Note: the PDK is modified. The flow below ran on ASAP7 with modified .lib files, in which the cells' delays, pin capacitances and power were randomly rescaled. The results are therefore not those of the original ASAP7. The other PDK files (.lef, .gds, wire RC) are unchanged.

$ cat src/rtl/hs4_rx_responder_if.sv
// Handshake bundle for hs4_rx_responder: 4-phase req/ack/data from the foreign
// sender plus the local valid/ready drain side.
interface hs4_rx_responder_if #(
  parameter int unsigned DW    = 8,
  parameter int unsigned DEPTH = 4
);
  localparam int unsigned CW = $clog2(DEPTH) + 1;

  logic          async_req;
  logic [DW-1:0] async_data;
  logic          async_ack;
  logic [DW-1:0] dst_data;
  logic          dst_valid;
  logic          dst_ready;
  logic [CW-1:0] count;
  logic          proto_err;

  modport slave (
    input  async_req, async_data, dst_ready,
    output async_ack, dst_data, dst_valid, count, proto_err
  );

  modport master (
    output async_req, async_data, dst_ready,
    input  async_ack, dst_data, dst_valid, count, proto_err
  );
endinterface

$ cat src/rtl/hs4_rx_responder.sv
// Responder end of a 4-phase req/ack handshake: synchronizes req, captures the held data
// word into a FIFO and drains it on valid/ready. Define HS4_RESP_ERR_EN for the sticky error.
module hs4_rx_responder #(
  parameter int unsigned DW          = 8,
  parameter int unsigned SYNC_STAGES = 2,
  parameter int unsigned DEPTH       = 4
) (
  input logic               clk_i,
  input logic               rst_i,
  hs4_rx_responder_if.slave hs_io
);
  localparam int unsigned AW = $clog2(DEPTH);
  localparam int unsigned CW = AW + 1;

  typedef enum logic [1:0] {StIdle, StWaitSpace, StWaitReqLow} state_e;

  state_e                 state_q;
  logic                   ack_q;
  logic [SYNC_STAGES-1:0] sync_q;
  logic [CW-1:0]          wr_ptr_q, rd_ptr_q;
  logic [DW-1:0]          mem_q [DEPTH];
  logic [CW-1:0]          count;
  logic                   req_s, full, empty, push, pop;

  always_ff @(posedge clk_i or posedge rst_i) begin
    if (rst_i) begin
      sync_q <= '0;
    end else begin
      sync_q <= {sync_q[SYNC_STAGES-2:0], hs_io.async_req};
    end
  end

  assign req_s = sync_q[SYNC_STAGES-1];
  assign count = wr_ptr_q - rd_ptr_q;
  assign full  = (count == CW'(DEPTH));
  assign empty = (count == '0);
  // Write decision looks only at this cycle's full flag, so a same-cycle pop never helps.
  assign push  = req_s && !full && ((state_q == StIdle) || (state_q == StWaitSpace));
  assign pop   = !empty && hs_io.dst_ready;

  always_ff @(posedge clk_i or posedge rst_i) begin
    if (rst_i) begin
      state_q <= StIdle;
      ack_q   <= 1'b0;
    end else begin
      case (state_q)
        StIdle: begin
          if (req_s) begin
            if (!full) begin
              ack_q   <= 1'b1;
              state_q <= StWaitReqLow;
            end else begin
              state_q <= StWaitSpace;
            end
          end
        end
        StWaitSpace: begin
          if (!req_s) begin
            state_q <= StIdle;
          end else if (!full) begin
            ack_q   <= 1'b1;
            state_q <= StWaitReqLow;
          end
        end
        StWaitReqLow: begin
          if (!req_s) begin
            ack_q   <= 1'b0;
            state_q <= StIdle;
          end
        end
        default: state_q <= StIdle;
      endcase
    end
  end

`ifdef HS4_RESP_ERR_EN
  logic proto_err_q;

  // Sender withdrew req before we could accept it.
  always_ff @(posedge clk_i or posedge rst_i) begin
    if (rst_i) begin
      proto_err_q <= 1'b0;
    end else if ((state_q == StWaitSpace) && !req_s) begin
      proto_err_q <= 1'b1;
    end
  end

  assign hs_io.proto_err = proto_err_q;
`else
  assign hs_io.proto_err = 1'b0;
`endif

  always_ff @(posedge clk_i or posedge rst_i) begin
    if (rst_i) begin
      wr_ptr_q <= '0;
      rd_ptr_q <= '0;
      for (int unsigned i = 0; i < DEPTH; i++) begin
        mem_q[i] <= '0;
      end
    end else begin
      if (push) begin
        mem_q[wr_ptr_q[AW-1:0]] <= hs_io.async_data;
        wr_ptr_q                <= wr_ptr_q + CW'(1);
      end
      if (pop) begin
        rd_ptr_q <= rd_ptr_q + CW'(1);
      end
    end
  end

  assign hs_io.async_ack = ack_q;
  assign hs_io.dst_data  = mem_q[rd_ptr_q[AW-1:0]];
  assign hs_io.dst_valid = !empty;
  assign hs_io.count     = count;
endmodule

$ cat src/flat_wrapper.sv
// flat-port wrapper written by rule: the top's interface ports become plain ports
module hs4_rx_responder_flat 
#(
  parameter int unsigned DW          = 8,
  parameter int unsigned SYNC_STAGES = 2,
  parameter int unsigned DEPTH       = 4
)
  (clk_i, rst_i, hs_io_async_req, hs_io_async_data, hs_io_dst_ready, hs_io_async_ack, hs_io_dst_data, hs_io_dst_valid, hs_io_count, hs_io_proto_err);
  hs4_rx_responder_if #(.DW(DW), .DEPTH(DEPTH)) hs_io_i ();
  input logic clk_i;
  input logic rst_i;
  input wire logic [$bits(hs_io_i.async_req)-1:0] hs_io_async_req;
  input wire logic [$bits(hs_io_i.async_data)-1:0] hs_io_async_data;
  input wire logic [$bits(hs_io_i.dst_ready)-1:0] hs_io_dst_ready;
  output wire logic [$bits(hs_io_i.async_ack)-1:0] hs_io_async_ack;
  output wire logic [$bits(hs_io_i.dst_data)-1:0] hs_io_dst_data;
  output wire logic [$bits(hs_io_i.dst_valid)-1:0] hs_io_dst_valid;
  output wire logic [$bits(hs_io_i.count)-1:0] hs_io_count;
  output wire logic [$bits(hs_io_i.proto_err)-1:0] hs_io_proto_err;
  assign hs_io_i.async_req = hs_io_async_req;
  assign hs_io_i.async_data = hs_io_async_data;
  assign hs_io_i.dst_ready = hs_io_dst_ready;
  assign hs_io_async_ack = hs_io_i.async_ack;
  assign hs_io_dst_data = hs_io_i.dst_data;
  assign hs_io_dst_valid = hs_io_i.dst_valid;
  assign hs_io_count = hs_io_i.count;
  assign hs_io_proto_err = hs_io_i.proto_err;
  hs4_rx_responder #(.DW(DW), .SYNC_STAGES(SYNC_STAGES), .DEPTH(DEPTH)) u_core (.clk_i(clk_i), .rst_i(rst_i), .hs_io(hs_io_i));
endmodule
$ cat config.mk
export PLATFORM = asap7
export DESIGN_NAME = hs4_rx_responder_flat
export DESIGN_NICKNAME = d
export VERILOG_FILES = /design/src/rtl/hs4_rx_responder_if.sv /design/src/rtl/hs4_rx_responder.sv /design/src/flat_wrapper.sv
export SDC_FILE = /design/constraint.sdc
export NUM_CORES = 1
export LEC_CHECK = 0
export BUFFER_PORTS_ARGS = -buffer_cell BUFx3_ASAP7_75t_R
export CAP_MARGIN = 20
export CORE_ASPECT_RATIO = 1.5
export CORE_MARGIN = 1
export CORE_UTILIZATION = 59
export CORNER = TC
export DETAILED_ROUTE_END_ITERATION = 8
export PLACE_DENSITY = 0.9
export RECOVER_POWER = 50
export SYNTH_ARGS = -nofsm -noshare
export SYNTH_HDL_FRONTEND = slang
export SYNTH_SLANG_ARGS = --single-unit
export TC_NLDM_LIB_FILES = /design/modified/asap7sc7p5t_AO_RVT_TT_nldm_211120.lib /design/modified/asap7sc7p5t_INVBUF_RVT_TT_nldm_220122.lib /design/modified/asap7sc7p5t_OA_RVT_TT_nldm_211120.lib /design/modified/asap7sc7p5t_SIMPLE_RVT_TT_nldm_211120.lib /design/modified/asap7sc7p5t_SEQ_RVT_TT_nldm_220123.lib
$ cat constraint.sdc
# times in ps, capacitances in fF
create_clock -name clk_i -period 320 [get_ports clk_i]
set_input_delay 32 -clock clk_i [delete_from_list [all_inputs] [get_ports clk_i]]
set_output_delay 32 -clock clk_i [all_outputs]
set_load 0.5 [all_outputs]
$ cat asap7_excerpts/config.mk
# Some lines of asap7/config.mk
# A value set with ?= is a default, which the design's own settings replace.
export DONT_USE_CELLS          = *x1p*_ASAP7* *xp*_ASAP7*
export DONT_USE_CELLS          += SDF* ICG*
export PLACE_DENSITY ?= 0.60
export MIN_ROUTING_LAYER       ?= M2
export MIN_CLK_ROUTING_LAYER   ?= M4
export MAX_ROUTING_LAYER       ?= M7
$ cat asap7_excerpts/tech.lef
# Some lines of asap7/lef/asap7_tech_1x_201209.lef
LAYER M1
  TYPE ROUTING ;
  DIRECTION VERTICAL ;
  PITCH 0.036 ;
  WIDTH 0.018 ;
END M1
LAYER M2
  TYPE ROUTING ;
  DIRECTION HORIZONTAL ;
  WIDTH 0.018 ;
  PITCH 0.045 0.036 ;
END M2
LAYER M3
  TYPE ROUTING ;
  DIRECTION VERTICAL ;
  PITCH 0.036 ;
  WIDTH 0.018 ;
END M3
LAYER M4
  TYPE ROUTING ;
  DIRECTION HORIZONTAL ;
  PITCH 0.048 ;
  WIDTH 0.024 ;
END M4
LAYER M5
  TYPE ROUTING ;
  DIRECTION VERTICAL ;
  PITCH 0.048 ;
  WIDTH 0.024 ;
END M5
LAYER M6
  TYPE ROUTING ;
  DIRECTION HORIZONTAL ;
  PITCH 0.064 ;
  WIDTH 0.032 ;
END M6
LAYER M7
  TYPE ROUTING ;
  DIRECTION VERTICAL ;
  PITCH 0.064 ;
  WIDTH 0.032 ;
  TYPE ROUTING ;
  DIRECTION VERTICAL ;
END M7
# Some lines of asap7/lef/asap7sc7p5t_28_R_1x_220121a.lef
SITE asap7sc7p5t
  CLASS CORE ;
  SIZE 0.054 BY 0.270 ;
END asap7sc7p5t
$ cat asap7_excerpts/setRC.tcl
# Some lines of asap7/setRC.tcl
# kohm/um and fF/um, for estimates until the routed wires are extracted.
set_layer_rc -layer M2 -resistance 4.62311E-02 -capacitance 1.84542E-01
set_layer_rc -layer M3 -resistance 3.63251E-02 -capacitance 1.53955E-01
set_layer_rc -layer M4 -resistance 2.03083E-02 -capacitance 1.89434E-01
set_layer_rc -layer M5 -resistance 1.93005E-02 -capacitance 1.71593E-01
set_layer_rc -layer M6 -resistance 1.18619E-02 -capacitance 1.76146E-01
set_layer_rc -layer M7 -resistance 1.25311E-02 -capacitance 1.47030E-01
set_wire_rc -signal -resistance 3.23151E-02 -capacitance 1.73323E-01
set_wire_rc -clock -resistance 5.13971E-02 -capacitance 1.44549E-01
$ cat asap7_excerpts/modified/cells.lib
/* modified .lib (not the original values) */
/* An excerpt, not the whole library; the values are the modified ones that the flow read. Cells:
   for some kinds of gate, the type with the most total area after synthesis of the first run. It
   also covers part of the worst setup path after synthesis of the first run. Delay tables are given
   for some arcs of that path, cut to the rows and columns near its slews and loads. Where several
   tables fit an arc's edges, the slowest sets its delay; tables that set no delay on this path are
   left out. The other tables are samples, cut to their first index points. Units and nominal
   conditions, the same in each file, are given once. Other cells, attributes and tables are
   omitted. */
/* /design/modified/asap7sc7p5t_AO_RVT_TT_nldm_211120.lib (modified) */
library (asap7sc7p5t_AO_RVT_TT_nldm_211120) {
  delay_model : table_lookup;
  capacitive_load_unit (1,ff);
  leakage_power_unit : "1pW";
  time_unit : "1ps";
  voltage_unit : "1V";
  nom_voltage : 0.7;
  lu_table_template (delay_template_7x7_x1) {
    variable_1 : input_net_transition;
    variable_2 : total_output_net_capacitance;
  }
  power_lut_template (power_template_7x7_x1) {
    variable_1 : input_transition_time;
    variable_2 : total_output_net_capacitance;
  }
  cell (AOI21x1_ASAP7_75t_R) {
    area : 0.11664;
    pin (Y) {
      direction : output;
      function : "(!A1 * !B) + (!A2 * !B)";
      max_capacitance : 23.04;
      timing () {
        related_pin : "A1";
        timing_sense : negative_unate;
        timing_type : combinational;
        cell_rise (delay_template_7x7_x1) {
          index_1 ("5, 10");
          index_2 ("5.76, 11.52");
          values ( \
            "17.186, 30.1182", \
            "17.9812, 30.9371" \
          );
        }
      }
    }
    pin (A1) {
      direction : input;
      capacitance : 1.03464;
    }
    pin (A2) {
      direction : input;
      capacitance : 0.895859;
    }
    pin (B) {
      direction : input;
      capacitance : 1.05496;
    }
  }
  cell (AOI22x1_ASAP7_75t_R) {
    area : 0.1458;
    leakage_power () {
      value : 149.891;
    }
    pin (Y) {
      direction : output;
      function : "(!A1 * !B1) + (!A1 * !B2) + (!A2 * !B1) + (!A2 * !B2)";
      max_capacitance : 46.08;
      internal_power () {
        related_pin : "B2";
        when : "(!A1 * !A2 * B1)";
        rise_power (power_template_7x7_x1) {
          index_1 ("5, 10, 20");
          index_2 ("0.72, 1.44");
          values ( \
            "0.535531, 0.540584", \
            "0.525226, 0.531479", \
            "0.51616, 0.521391" \
          );
        }
      }
    }
    pin (A1) {
      direction : input;
      capacitance : 0.996263;
    }
    pin (A2) {
      direction : input;
      capacitance : 1.12109;
    }
    pin (B1) {
      direction : input;
      capacitance : 0.909033;
    }
    pin (B2) {
      direction : input;
      capacitance : 1.04286;
    }
  }
}
/* /design/modified/asap7sc7p5t_INVBUF_RVT_TT_nldm_220122.lib (modified) */
library (asap7sc7p5t_INVBUF_RVT_TT_nldm_211120) {
  lu_table_template (delay_template_7x7_x1) {
    variable_1 : input_net_transition;
    variable_2 : total_output_net_capacitance;
  }
  cell (BUFx2_ASAP7_75t_R) {
    area : 0.0729;
    leakage_power () {
      value : 80.4913;
    }
    pin (Y) {
      direction : output;
      function : "A";
      max_capacitance : 92.16;
    }
    pin (A) {
      direction : input;
      capacitance : 0.400709;
    }
  }
  cell (BUFx6f_ASAP7_75t_R) {
    area : 0.1458;
    pin (Y) {
      direction : output;
      function : "A";
      max_capacitance : 184.32;
      timing () {
        related_pin : "A";
        timing_sense : positive_unate;
        timing_type : combinational;
        cell_fall (delay_template_7x7_x1) {
          index_1 ("10, 20, 40");
          index_2 ("2.88, 5.76, 11.52");
          values ( \
            "11.3189, 12.7592, 15.1703", \
            "13.6067, 15.0265, 17.4379", \
            "17.4552, 18.9455, 21.4406" \
          );
        }
      }
    }
    pin (A) {
      direction : input;
      capacitance : 0.902153;
    }
  }
  cell (INVx1_ASAP7_75t_R) {
    area : 0.04374;
    leakage_power () {
      value : 58.8326;
    }
    pin (Y) {
      direction : output;
      function : "!A";
      max_capacitance : 46.08;
      timing () {
        related_pin : "A";
        timing_sense : negative_unate;
        timing_type : combinational;
        cell_rise (delay_template_7x7_x1) {
          index_1 ("5, 10, 20");
          index_2 ("0.72, 1.44, 2.88");
          values ( \
            "4.28243, 6.10158, 9.65681", \
            "5.3936, 7.20186, 10.734", \
            "7.18778, 9.46653, 13.1221" \
          );
        }
      }
    }
    pin (A) {
      direction : input;
      capacitance : 0.669522;
    }
  }
}
/* /design/modified/asap7sc7p5t_OA_RVT_TT_nldm_211120.lib (modified) */
library (asap7sc7p5t_OA_RVT_TT_nldm_211120) {
  lu_table_template (delay_template_7x7_x1) {
    variable_1 : input_net_transition;
    variable_2 : total_output_net_capacitance;
  }
  power_lut_template (power_template_7x7_x1) {
    variable_1 : input_transition_time;
    variable_2 : total_output_net_capacitance;
  }
  cell (OA22x2_ASAP7_75t_R) {
    area : 0.1458;
    leakage_power () {
      value : 162.208;
    }
    pin (Y) {
      direction : output;
      function : "(A1 * B1) + (A1 * B2) + (A2 * B1) + (A2 * B2)";
      max_capacitance : 92.16;
      timing () {
        related_pin : "A1";
        timing_sense : positive_unate;
        timing_type : combinational;
        cell_rise (delay_template_7x7_x1) {
          index_1 ("5, 10");
          index_2 ("1.44, 2.88, 5.76");
          values ( \
            "15.0112, 17.5326, 21.8731", \
            "16.0306, 18.5438, 22.8872" \
          );
        }
      }
      internal_power () {
        related_pin : "B2";
        when : "(!A1 * A2 * !B1)";
        rise_power (power_template_7x7_x1) {
          index_1 ("5, 10");
          index_2 ("1.44, 2.88");
          values ( \
            "0.212362, 0.222696", \
            "0.208102, 0.218046" \
          );
        }
      }
    }
    pin (A1) {
      direction : input;
      capacitance : 0.459677;
    }
    pin (A2) {
      direction : input;
      capacitance : 0.492125;
    }
    pin (B1) {
      direction : input;
      capacitance : 0.420128;
    }
    pin (B2) {
      direction : input;
      capacitance : 0.465914;
    }
  }
}
/* /design/modified/asap7sc7p5t_SIMPLE_RVT_TT_nldm_211120.lib (modified) */
library (asap7sc7p5t_SIMPLE_RVT_TT_nldm_211120) {
  lu_table_template (delay_template_7x7_x1) {
    variable_1 : input_net_transition;
    variable_2 : total_output_net_capacitance;
  }
  cell (AND3x1_ASAP7_75t_R) {
    area : 0.08748;
    leakage_power () {
      value : 78.5928;
    }
    pin (Y) {
      direction : output;
      function : "(A * B * C)";
      max_capacitance : 46.08;
      timing () {
        related_pin : "A";
        timing_sense : positive_unate;
        timing_type : combinational;
        cell_rise (delay_template_7x7_x1) {
          index_1 ("5, 10, 20");
          index_2 ("0.72, 1.44, 2.88");
          values ( \
            "18.1797, 21.319, 26.688", \
            "19.2552, 22.4338, 27.7411", \
            "21.634, 24.7213, 30.0809" \
          );
        }
      }
    }
    pin (A) {
      direction : input;
      capacitance : 0.424624;
    }
    pin (B) {
      direction : input;
      capacitance : 0.398171;
    }
    pin (C) {
      direction : input;
      capacitance : 0.397649;
    }
  }
  cell (FAx1_ASAP7_75t_R) {
    area : 0.20412;
    leakage_power () {
      value : 144.289;
    }
    pin (CON) {
      direction : output;
      function : "(!A * !B) + (!A * !CI) + (!B * !CI)";
      max_capacitance : 46.08;
      timing () {
        related_pin : "A";
        timing_sense : negative_unate;
        timing_type : combinational;
        when : "(!B * CI)";
        cell_fall (delay_template_7x7_x1) {
          index_1 ("5, 10, 20");
          index_2 ("1.44, 2.88, 5.76");
          values ( \
            "11.9389, 17.1962, 27.6633", \
            "12.8507, 18.1161, 28.5811", \
            "14.4434, 19.7365, 30.2057" \
          );
        }
      }
    }
    pin (SN) {
      direction : output;
      function : "(A * B * !CI) + (A * !B * CI) + (!A * B * CI) + (!A * !B * !CI)";
      max_capacitance : 46.08;
    }
    pin (A) {
      direction : input;
      capacitance : 1.90004;
    }
    pin (B) {
      direction : input;
      capacitance : 2.07658;
    }
    pin (CI) {
      direction : input;
      capacitance : 1.55424;
    }
  }
  cell (NAND2x1_ASAP7_75t_R) {
    area : 0.08748;
    leakage_power () {
      value : 89.4108;
    }
    pin (Y) {
      direction : output;
      function : "(!A) + (!B)";
      max_capacitance : 46.08;
      timing () {
        related_pin : "A";
        timing_sense : negative_unate;
        timing_type : combinational;
        cell_rise (delay_template_7x7_x1) {
          index_1 ("10, 20, 40");
          index_2 ("1.44, 2.88");
          values ( \
            "12.5778, 17.3604", \
            "15.5662, 20.4081", \
            "21.0158, 26.6805" \
          );
        }
      }
    }
    pin (A) {
      direction : input;
      capacitance : 1.02979;
    }
    pin (B) {
      direction : input;
      capacitance : 1.02994;
    }
  }
  cell (OR2x2_ASAP7_75t_R) {
    area : 0.08748;
    pin (Y) {
      direction : output;
      function : "(A) + (B)";
      max_capacitance : 92.16;
      timing () {
        related_pin : "A";
        timing_sense : positive_unate;
        timing_type : combinational;
        cell_rise (delay_template_7x7_x1) {
          index_1 ("20, 40, 80");
          index_2 ("1.44, 2.88");
          values ( \
            "22.9188, 26.1636", \
            "28.6468, 31.9282", \
            "36.5323, 39.9267" \
          );
        }
      }
    }
    pin (A) {
      direction : input;
      capacitance : 0.547254;
    }
    pin (B) {
      direction : input;
      capacitance : 0.562425;
    }
  }
  cell (OR3x1_ASAP7_75t_R) {
    area : 0.08748;
    leakage_power () {
      value : 87.92;
    }
    pin (Y) {
      direction : output;
      function : "(A) + (B) + (C)";
      max_capacitance : 46.08;
    }
    pin (A) {
      direction : input;
      capacitance : 0.63883;
    }
    pin (B) {
      direction : input;
      capacitance : 0.597307;
    }
    pin (C) {
      direction : input;
      capacitance : 0.597616;
    }
  }
  cell (TIEHIx1_ASAP7_75t_R) {
    area : 0.04374;
    leakage_power () {
      value : 0.84176;
    }
    pin (H) {
      direction : output;
      function : "1";
    }
  }
  cell (XNOR2x1_ASAP7_75t_R) {
    area : 0.17496;
    leakage_power () {
      value : 134.762;
    }
    pin (Y) {
      direction : output;
      function : "(A * B) + (!A * !B)";
      max_capacitance : 46.08;
      timing () {
        related_pin : "B";
        timing_sense : positive_unate;
        timing_type : combinational;
        when : "A";
        cell_fall (delay_template_7x7_x1) {
          index_1 ("5, 10, 20, 40");
          index_2 ("1.44, 2.88");
          values ( \
            "17.6224, 21.5828", \
            "19.2212, 23.1895", \
            "22.3573, 26.315", \
            "27.5589, 31.5978" \
          );
        }
      }
    }
    pin (A) {
      direction : input;
      capacitance : 1.54995;
    }
    pin (B) {
      direction : input;
      capacitance : 1.54668;
    }
  }
}
/* /design/modified/asap7sc7p5t_SEQ_RVT_TT_nldm_220123.lib (modified) */
library (asap7sc7p5t_SEQ_RVT_TT_nldm_220123) {
  lu_table_template (delay_template_7x7) {
    variable_1 : input_net_transition;
    variable_2 : total_output_net_capacitance;
  }
  power_lut_template (passive_power_template_7x1) {
    variable_1 : input_transition_time;
  }
  cell (DFFASRHQNx1_ASAP7_75t_R) {
    area : 0.37908;
    leakage_power () {
      value : 199.103;
    }
    pin (QN) {
      direction : output;
      function : "IQN";
      max_capacitance : 46.08;
      timing () {
        related_pin : "CLK";
        timing_sense : non_unate;
        timing_type : rising_edge;
        cell_fall (delay_template_7x7) {
          index_1 ("5, 10");
          index_2 ("0.72, 1.44, 2.88");
          values ( \
            "35.5751, 39.5304, 45.7069", \
            "36.7389, 40.7034, 46.8829" \
          );
        }
      }
    }
    pin (CLK) {
      direction : input;
      capacitance : 0.467528;
      internal_power () {
        when : "(!D * !RESETN * !SETN * !QN)";
        rise_power (passive_power_template_7x1) {
          index_1 ("5, 10, 20");
          values ( \
            "0.226962, 0.224492, 0.220344" \
          );
        }
      }
    }
    pin (D) {
      direction : input;
      capacitance : 0.567296;
    }
    pin (RESETN) {
      direction : input;
      capacitance : 0.747188;
    }
    pin (SETN) {
      direction : input;
      capacitance : 1.09024;
    }
    ff (IQN,IQNN) {
      clear : "!SETN";
      clocked_on : "CLK";
      next_state : "!D";
      preset : "!RESETN";
    }
  }
}
Results with the modified .lib:
==> The excerpt's cells in the synthesized netlist of the first run <==
{ "synth_cell_usage": {"columns": ["lib_cell", "n", "area_um2"], "rows": [
  ["DFFASRHQNx1", 43, 16.300],
  ["AOI22x1", 16, 2.333],
  ["OA22x2", 16, 2.333],
  ["NAND2x1", 19, 1.662],
  ["AND3x1", 18, 1.575],
  ["INVx1", 35, 1.531],
  ["OR3x1", 17, 1.487],
  ["BUFx2", 13, 0.948],
  ["XNOR2x1", 5, 0.875],
  ["BUFx6f", 2, 0.292],
  ["AOI21x1", 2, 0.233],
  ["FAx1", 1, 0.204],
  ["OR2x2", 2, 0.175],
  ["TIEHIx1", 1, 0.044],
  ["other types (12)", 50, 5.336],
  ["all cells", 240, 35.327]
]} }

==> Slew, load and delay along the worst setup path after synthesis of the first run <==
Ideal clock, no wire load.
{ "synth_launch": {"kind": "flip-flop to flip-flop", "launch_clk_at_ps": 0.0} }
{ "synth_arcs": {"columns": ["lib_cell", "arc", "edge_in_out", "input_slew_ps", "load_cap_fF", "cell_delay_ps"], "rows": [
  ["DFFASRHQNx1", "CLK -> QN", "rise -> fall", 0.0, 2.06, 41.0],
  ["BUFx2", "A -> Y", "fall -> fall", 21.9, 5.77, 20.9],
  ["BUFx2", "A -> Y", "fall -> fall", 15.2, 4.71, 18.2],
  ["NAND2x1", "A -> Y", "fall -> rise", 13.0, 1.90, 15.0],
  ["FAx1", "A -> CON", "rise -> fall", 19.9, 1.55, 14.8],
  ["XNOR2x1", "B -> Y", "fall -> fall", 21.4, 1.55, 23.0],
  ["XNOR2x1", "B -> Y", "fall -> fall", 16.5, 2.59, 24.4],
  ["BUFx6f", "A -> Y", "fall -> fall", 20.7, 5.96, 15.3],
  ["AOI21x1", "A1 -> Y", "fall -> rise", 7.5, 7.62, 21.7],
  ["OR2x2", "A -> Y", "rise -> rise", 41.4, 0.57, 26.9]
]} }
{ "synth_path_end": {"t_arrival_ps": 221.3, "required_time_ps": 307.3, "slack_ps": 86.0} }

Results with the modified .lib:
==> results.toml, run 1 <==
[synthesis]
synth.area.top_cells = "DFFASRHQNx1, AOI22x1, OA22x2, NAND2x1, AND3x1"
synth.yosys.seq_area_share_pct = 46.1
synth_top_area_cell = "DFFASRHQNx1"
syn_inst = 240
yosysUniqueCellTypes = 26
avgSynthCellArea_um2 = 0.147
syn-cell-area_um2 = 35.3
yosys_register_bits = 43
synth.top_cell.area_share_pct = 46.1
yosysWarnings = 1

[place]
post-place-ws_ps = 42.7
gp_congestion = 0.532
dp_hpwl_um = 469
place_area_um2 = 40.1
io_buffers = 24

[critical_path]
cp-end-kind = "output pin"
max_stage_delay_ps = 62
path_cells = "INVx1 -> NAND2x1 -> FAx1 -> XNOR2x1 -> XNOR2x1 -> OR2x2 -> BUFx3"
critPathMostFrequentCell = "XNOR2x1"
crit_path_top_delay_cell = "DFFASRHQNx1"
startpoint_type = "flop"
path_max_fanout = 13
critical_path_class = "reg -> out"
crit_required_ps = 288
crit_arrival_ps = 267

[detailed_routing]
wl_um = 678
vias = 2425
drtIter0Drc = 39
vias_per_cell = 6.63
drtPass1Iterations = 2
wl_per_cell_um = 1.85
antenna_left = 0
drc = 0

[grt]
busiest_layer = "M3"
gr-usage-all-layers_pct = 9.13
grt_first_pass_wirelength_um = 1100
grt_max_degree = 44
grt_pass1_vias = 2272
grt_use_m4_pct = 1.90
use_m2_pct = 18.9
overflow = 0
use_m3_pct = 20.6

[job]
drv_cap = 0

[timing]
hold_violations = 0
slew_headroom_pct = 60.7
worst_pin_slew_ps = 126
fin_ws_ps = 20.7
fin_crit_ps = 299
whs_ps = 8.97
finalMaxSlewViolations = 0
grt_setup_unrepaired = "no"
fin_tns_setup_ps = 0
max_freq_ghz = 3.34
finalCritPeriodShare_pct = 93.5
fin_worst_skew_ps = 4.20
setup_violations = 0

[clocking]
cts_num_sinks = 43
htreeDepth = 2
cts_resized = 0
insertion_delay_ps = 33
cts_buffer_depth = 2
path_clk_slew_ps = 24
cts_tree = "built"
numCtsBuffers = 5
root_buffer = "BUFx2"

[status]
status = "complete, no violations"

[finish]
n_fill_cell = 317
final_area_um2 = 40.5
syn_to_final_growth_pct = 14.6
layout.nets = 312
final_layout_size_suffix_gt1_share_pct = 26.8
antenna_cells = 0

[floorplanning]
start_util_pct = 61.4
io-pin-count = 26
die_width_um = 8.32
die_height_um = 11.5
core-area_um2 = 57.5
dieArea_um2 = 95.5
rows = 34

[power_and_ir_drop]
powerDensity_nw_per_um2 = 23800
ir_drop_v = 0.00572
p_leak_nw = 18.5

[hold_path]
min_path_type = "in -> reg"
routing by layer:
layer	vias up	routed length (µm)	share of wire, %
M7	-	0	0
M6	0	0	0
M5	0	22	3.2
M4	23	69	10
M3	197	381	56
M2	1329	203	30
M1	876	-	-
repair_timing:
action | 4_1_cts | 5_1_grt
hold buffers | 1 | 0
hold endpoints to repair | 1 | 0
setup buffers | 0 | 0
area by class of cell:
class | instances | area (µm²) | area share [%]
Tap cell | 68 | 1.98 | 4.90
Multi-Input combinational cell | 140 | 15.7 | 38.9
Inverter | 35 | 1.53 | 3.78
Timing Repair Buffer | 30 | 2.57 | 6.34
Sequential cell | 43 | 16.3 | 40.3
Tie cell | 44 | 1.92 | 4.75
Clock buffer | 6 | 0.452 | 1.12
cell families after synthesis:
group	after synthesis	share of synthesized area, %
compound gates	67	23.5
xor+xnor	10	4.75
fa+ha+maj	1	0.578
buf+inv	55	9.08
flops	43	46.1
other cells	2	0.248
simple gates	62	15.7
final timing paths:
kind	end	depth (start not counted)	start	slack, ps
setup / recovery	hs_io_dst_valid	7	u_core.rd_ptr_q[0]	21
hold / removal	u_core.sync_q[0]	2	hs_io_async_req	9
setup reg to reg	u_core.wr_ptr_q[0]	7	u_core.rd_ptr_q[0]	38
hold reg to reg	u_core.sync_q[1]	1	u_core.sync_q[0]	30
max in group asynchronous	u_core.mem_q[10]	3	rst_i	257
min in group asynchronous	u_core.mem_q[4]	3	rst_i	35
Yosys cell counts (all sizes together):
library cell,instances
BUF,20
OR3,17
OA22,16
OAI21,1
AND2,2
INV,35
OR4,3
DFFASRHQN,43
XNOR2,10
FA,1
NAND2,19
OR2,2
TIEHI,1
AOI22,16
OA211,9
OA21,10
AND4,1
AOI21,2
TIELO,1
AO21,12
AOI211,1
AND3,18
report_power, final:
part,internal (mW),switching (mW),leakage [nW]
logic,0.320,0.287,12.7
clock network,0.0258,0.0459,0.262
registers,0.231,0.0516,5.54
total,0.577,0.385,18.5
worst max-delay path: cells and delay by family, from the launching register on:
kind | cells | cell delay (ps)
xor gates and xnor gates | 2 | 60
adders and majority gates | 1 | 20
buffers and inverters | 2 | 40
DFF | 1 | 62
and+or+nand+nor | 2 | 52
through the flow:
stage               util [%]  total power [mW]  instances
floorplan                  -             0.794        282
detailed placement      69.7             0.895        359
global placement        69.4             0.881        358
CTS                     70.6             0.967        366
global route            70.4             0.997        366
finish                  70.4             0.962        366
placed cells by master, fill, tap and decap left out, drive strengths merged, types with 12 or more instances in the layout:
master,synthesis,routed
DFFASRHQN,43,43
INV,35,35
BUF,20,36
OR3,17,17
NAND2,19,19
AO21,12,12
AOI22,16,16
AND3,18,18
TIEHI,1,43
OA22,16,16
registers in the layout, summed over array words and instances, names as in the netlist:
signal                  count
u_core.sync_q               2
u_core.hs_io.async_ack      1
u_core.mem_q               32
u_core.state_q              2
u_core.rd_ptr_q             3
u_core.wr_ptr_q             3
(Power assumes the default switching activity.)
==> run 2: changes to the inputs <==
CORE_UTILIZATION = 26   (was 59)
PLACE_DENSITY = 0.53   (was 0.9)
clock period = 360 ps   (was 320 ps; I/O delays follow)
Results with the modified .lib:
==> run 2 against run 1 <==
- final cell count is 10% higher
- first-iteration DRC count increased by 23%
- final area grew 3.2%
==> results.toml, run 2 (synthesis results as in run 1) <==
[finish]
syn_to_final_growth_pct = 18.2
final_layout_size_suffix_gt1_share_pct = 27.3
layout.nets = 312
largest-register = "u_core.mem_q"
reg_top3 = "u_core.mem_q x32, u_core.rd_ptr_q x3, u_core.wr_ptr_q x3"
antenna_cells = 0
largest_reg_flops = 32
mostFrequentLayoutCells = "DFFASRHQNx1, TIEHIx1, INVx1"
final-instance-count-excl-fill = 404

[floorplanning]
die_width_um = 11.5
io-pin-count = 26
core-area_um2 = 133
die_height_um = 16.3
start_util_pct = 26.6
rows = 52
dieArea_um2 = 187

[power_and_ir_drop]
p_switching_mw = 0.345
pwr-share-seq_pct = 28.7
clockPowerShare_pct = 9.9
power.internal_mw = 0.530
swShare_pct = 39.4
p_leak_nw = 18.7
ir_drop_v = 0.00422
comb_power_share_pct = 61.4
powerDensity_nw_per_um2 = 21000

[detailed_routing]
vias = 2370
wl_um = 749
drc = 0
antenna_left = 0
vias_per_cell = 5.87
wl_per_cell_um = 1.85
drtPass1Iterations = 3
drtIter0Drc = 48

[clocking]
cts_num_sinks = 43
cts_tree = "built"
insertion_delay_ps = 35
root_buffer = "BUFx4"
cts_buffer_depth = 2
path_clk_slew_ps = 16
cts_resized = 0
htreeDepth = 2
numCtsBuffers = 5

[critical_path]
crit_arrival_ps = 271
cp-end-kind = "output pin"
timing.rr.start = "u_core.rd_ptr_q[0]"
r2r_slack_ps = 80
reg2reg_depth = 7
critical_path_class = "reg -> out"
crit_required_ps = 324
reg2reg_to = "u_core.wr_ptr_q[0]"
path_max_fanout = 13
startpoint_type = "flop"

[grt]
grt_max_degree = 37
overflow = 0
grt_first_pass_wirelength_um = 1160
grt_pass1_vias = 2156
gr-usage-all-layers_pct = 5.02

[place]
dp_hpwl_um = 526
gp_congestion = 0.521
post-place-ws_ps = 76.2
io_buffers = 24
dp_cells = 395

[timing]
grt_setup_unrepaired = "no"
worst_pin_slew_ps = 147
fin_crit_ps = 307
setup_violations = 0
max_freq_ghz = 3.25
finalMaxSlewViolations = 0
hold_violations = 0
fin_worst_skew_ps = 1.86
fin_tns_setup_ps = 0
slew_headroom_pct = 54.0
fin_ws_ps = 52.5
finalCritPeriodShare_pct = 85.4

[hold_path]
min_from = "hs_io_async_req"
min_path_type = "in -> reg"
hold-path-endpoint = "u_core.sync_q[0]"
worstHoldPathCells = 2

[status]
status = "complete, no violations"

[job]
drv_cap = 0
run 2: cell types whose count changed in the layout (fill, tap and decap cells not counted):
cell	delta
BUFx2	-5
BUFx3	+2
BUFx4	+5
BUFx6f	-1
INVx2	+1
run 2: worst max path at each step:
stage                             from            endpoint  slack, ps  depth (start not counted)
CTS                 u_core.rd_ptr_q[0]     hs_io_dst_valid         49                          7
global placement    u_core.rd_ptr_q[0]  u_core.wr_ptr_q[0]         79                          7
finish              u_core.rd_ptr_q[0]     hs_io_dst_valid         53                          7
floorplan           u_core.wr_ptr_q[0]   u_core.state_q[1]        126                          9
global route        u_core.rd_ptr_q[0]     hs_io_dst_valid         38                          7
detailed placement  u_core.rd_ptr_q[0]  u_core.wr_ptr_q[0]         76                          7
run 2: area by class of cell:
class | count | area [µm²]
clock buffer | 7 | 0.685
clock inverter | 1 | 0.0583
fill | 649 | 90.9
inverter | 35 | 1.53
multi-input combinational | 140 | 15.7
sequential | 43 | 16.3
tap | 104 | 3.03
tie | 44 | 1.92
timing repair buffer | 30 | 2.51
run 2: worst max-delay path: stages, from the launching register on:
cell         delay, ps
DFFASRHQNx1         61
INVx1               31
NAND2x1             17
FAx1                19
XNOR2x1             24
XNOR2x1             36
OR2x2               34
BUFx3               10
run 2: per-layer routing:
layer	vias up	track usage (%)	wire length (µm)
M2	1392	9.87	270
M5	0	1.97	26
M3	78	11.1	417
M1	879	-	-
M7	-	0	0
M6	0	0	0
M4	21	1.29	34
run 2: power by group through the flow:
stage / combinational [mW] / sequential (mW) / clock (mW)
after floorplan: 0.460 / 0.246 / 0
after global placement: 0.545 / 0.254 / 0
after detailed placement: 0.547 / 0.255 / 0
after CTS: 0.548 / 0.252 / 0.0883
after global routing: 0.568 / 0.255 / 0.0922
final: 0.538 / 0.251 / 0.0866
run 2: repair_timing:
item,in CTS,in global routing
hold buffers,1,0
hold endpoints to repair,1,0
setup buffers,0,0
run 2: stage by stage:
step / hold WS (ps) / power, mW / cell area, µm² / util, %
after global routing: 8.75 / 0.915 / 41.8 / 31.5
final: 10.8 / 0.876 / 41.8 / 31.5
after detailed placement: 30.9 / 0.802 / 41.1 / 30.9
after global placement: 31.2 / 0.800 / 41.1 / 30.9
after floorplan: 28.9 / 0.706 / 37.2 / -
after CTS: 8.83 / 0.888 / 41.9 / 31.6
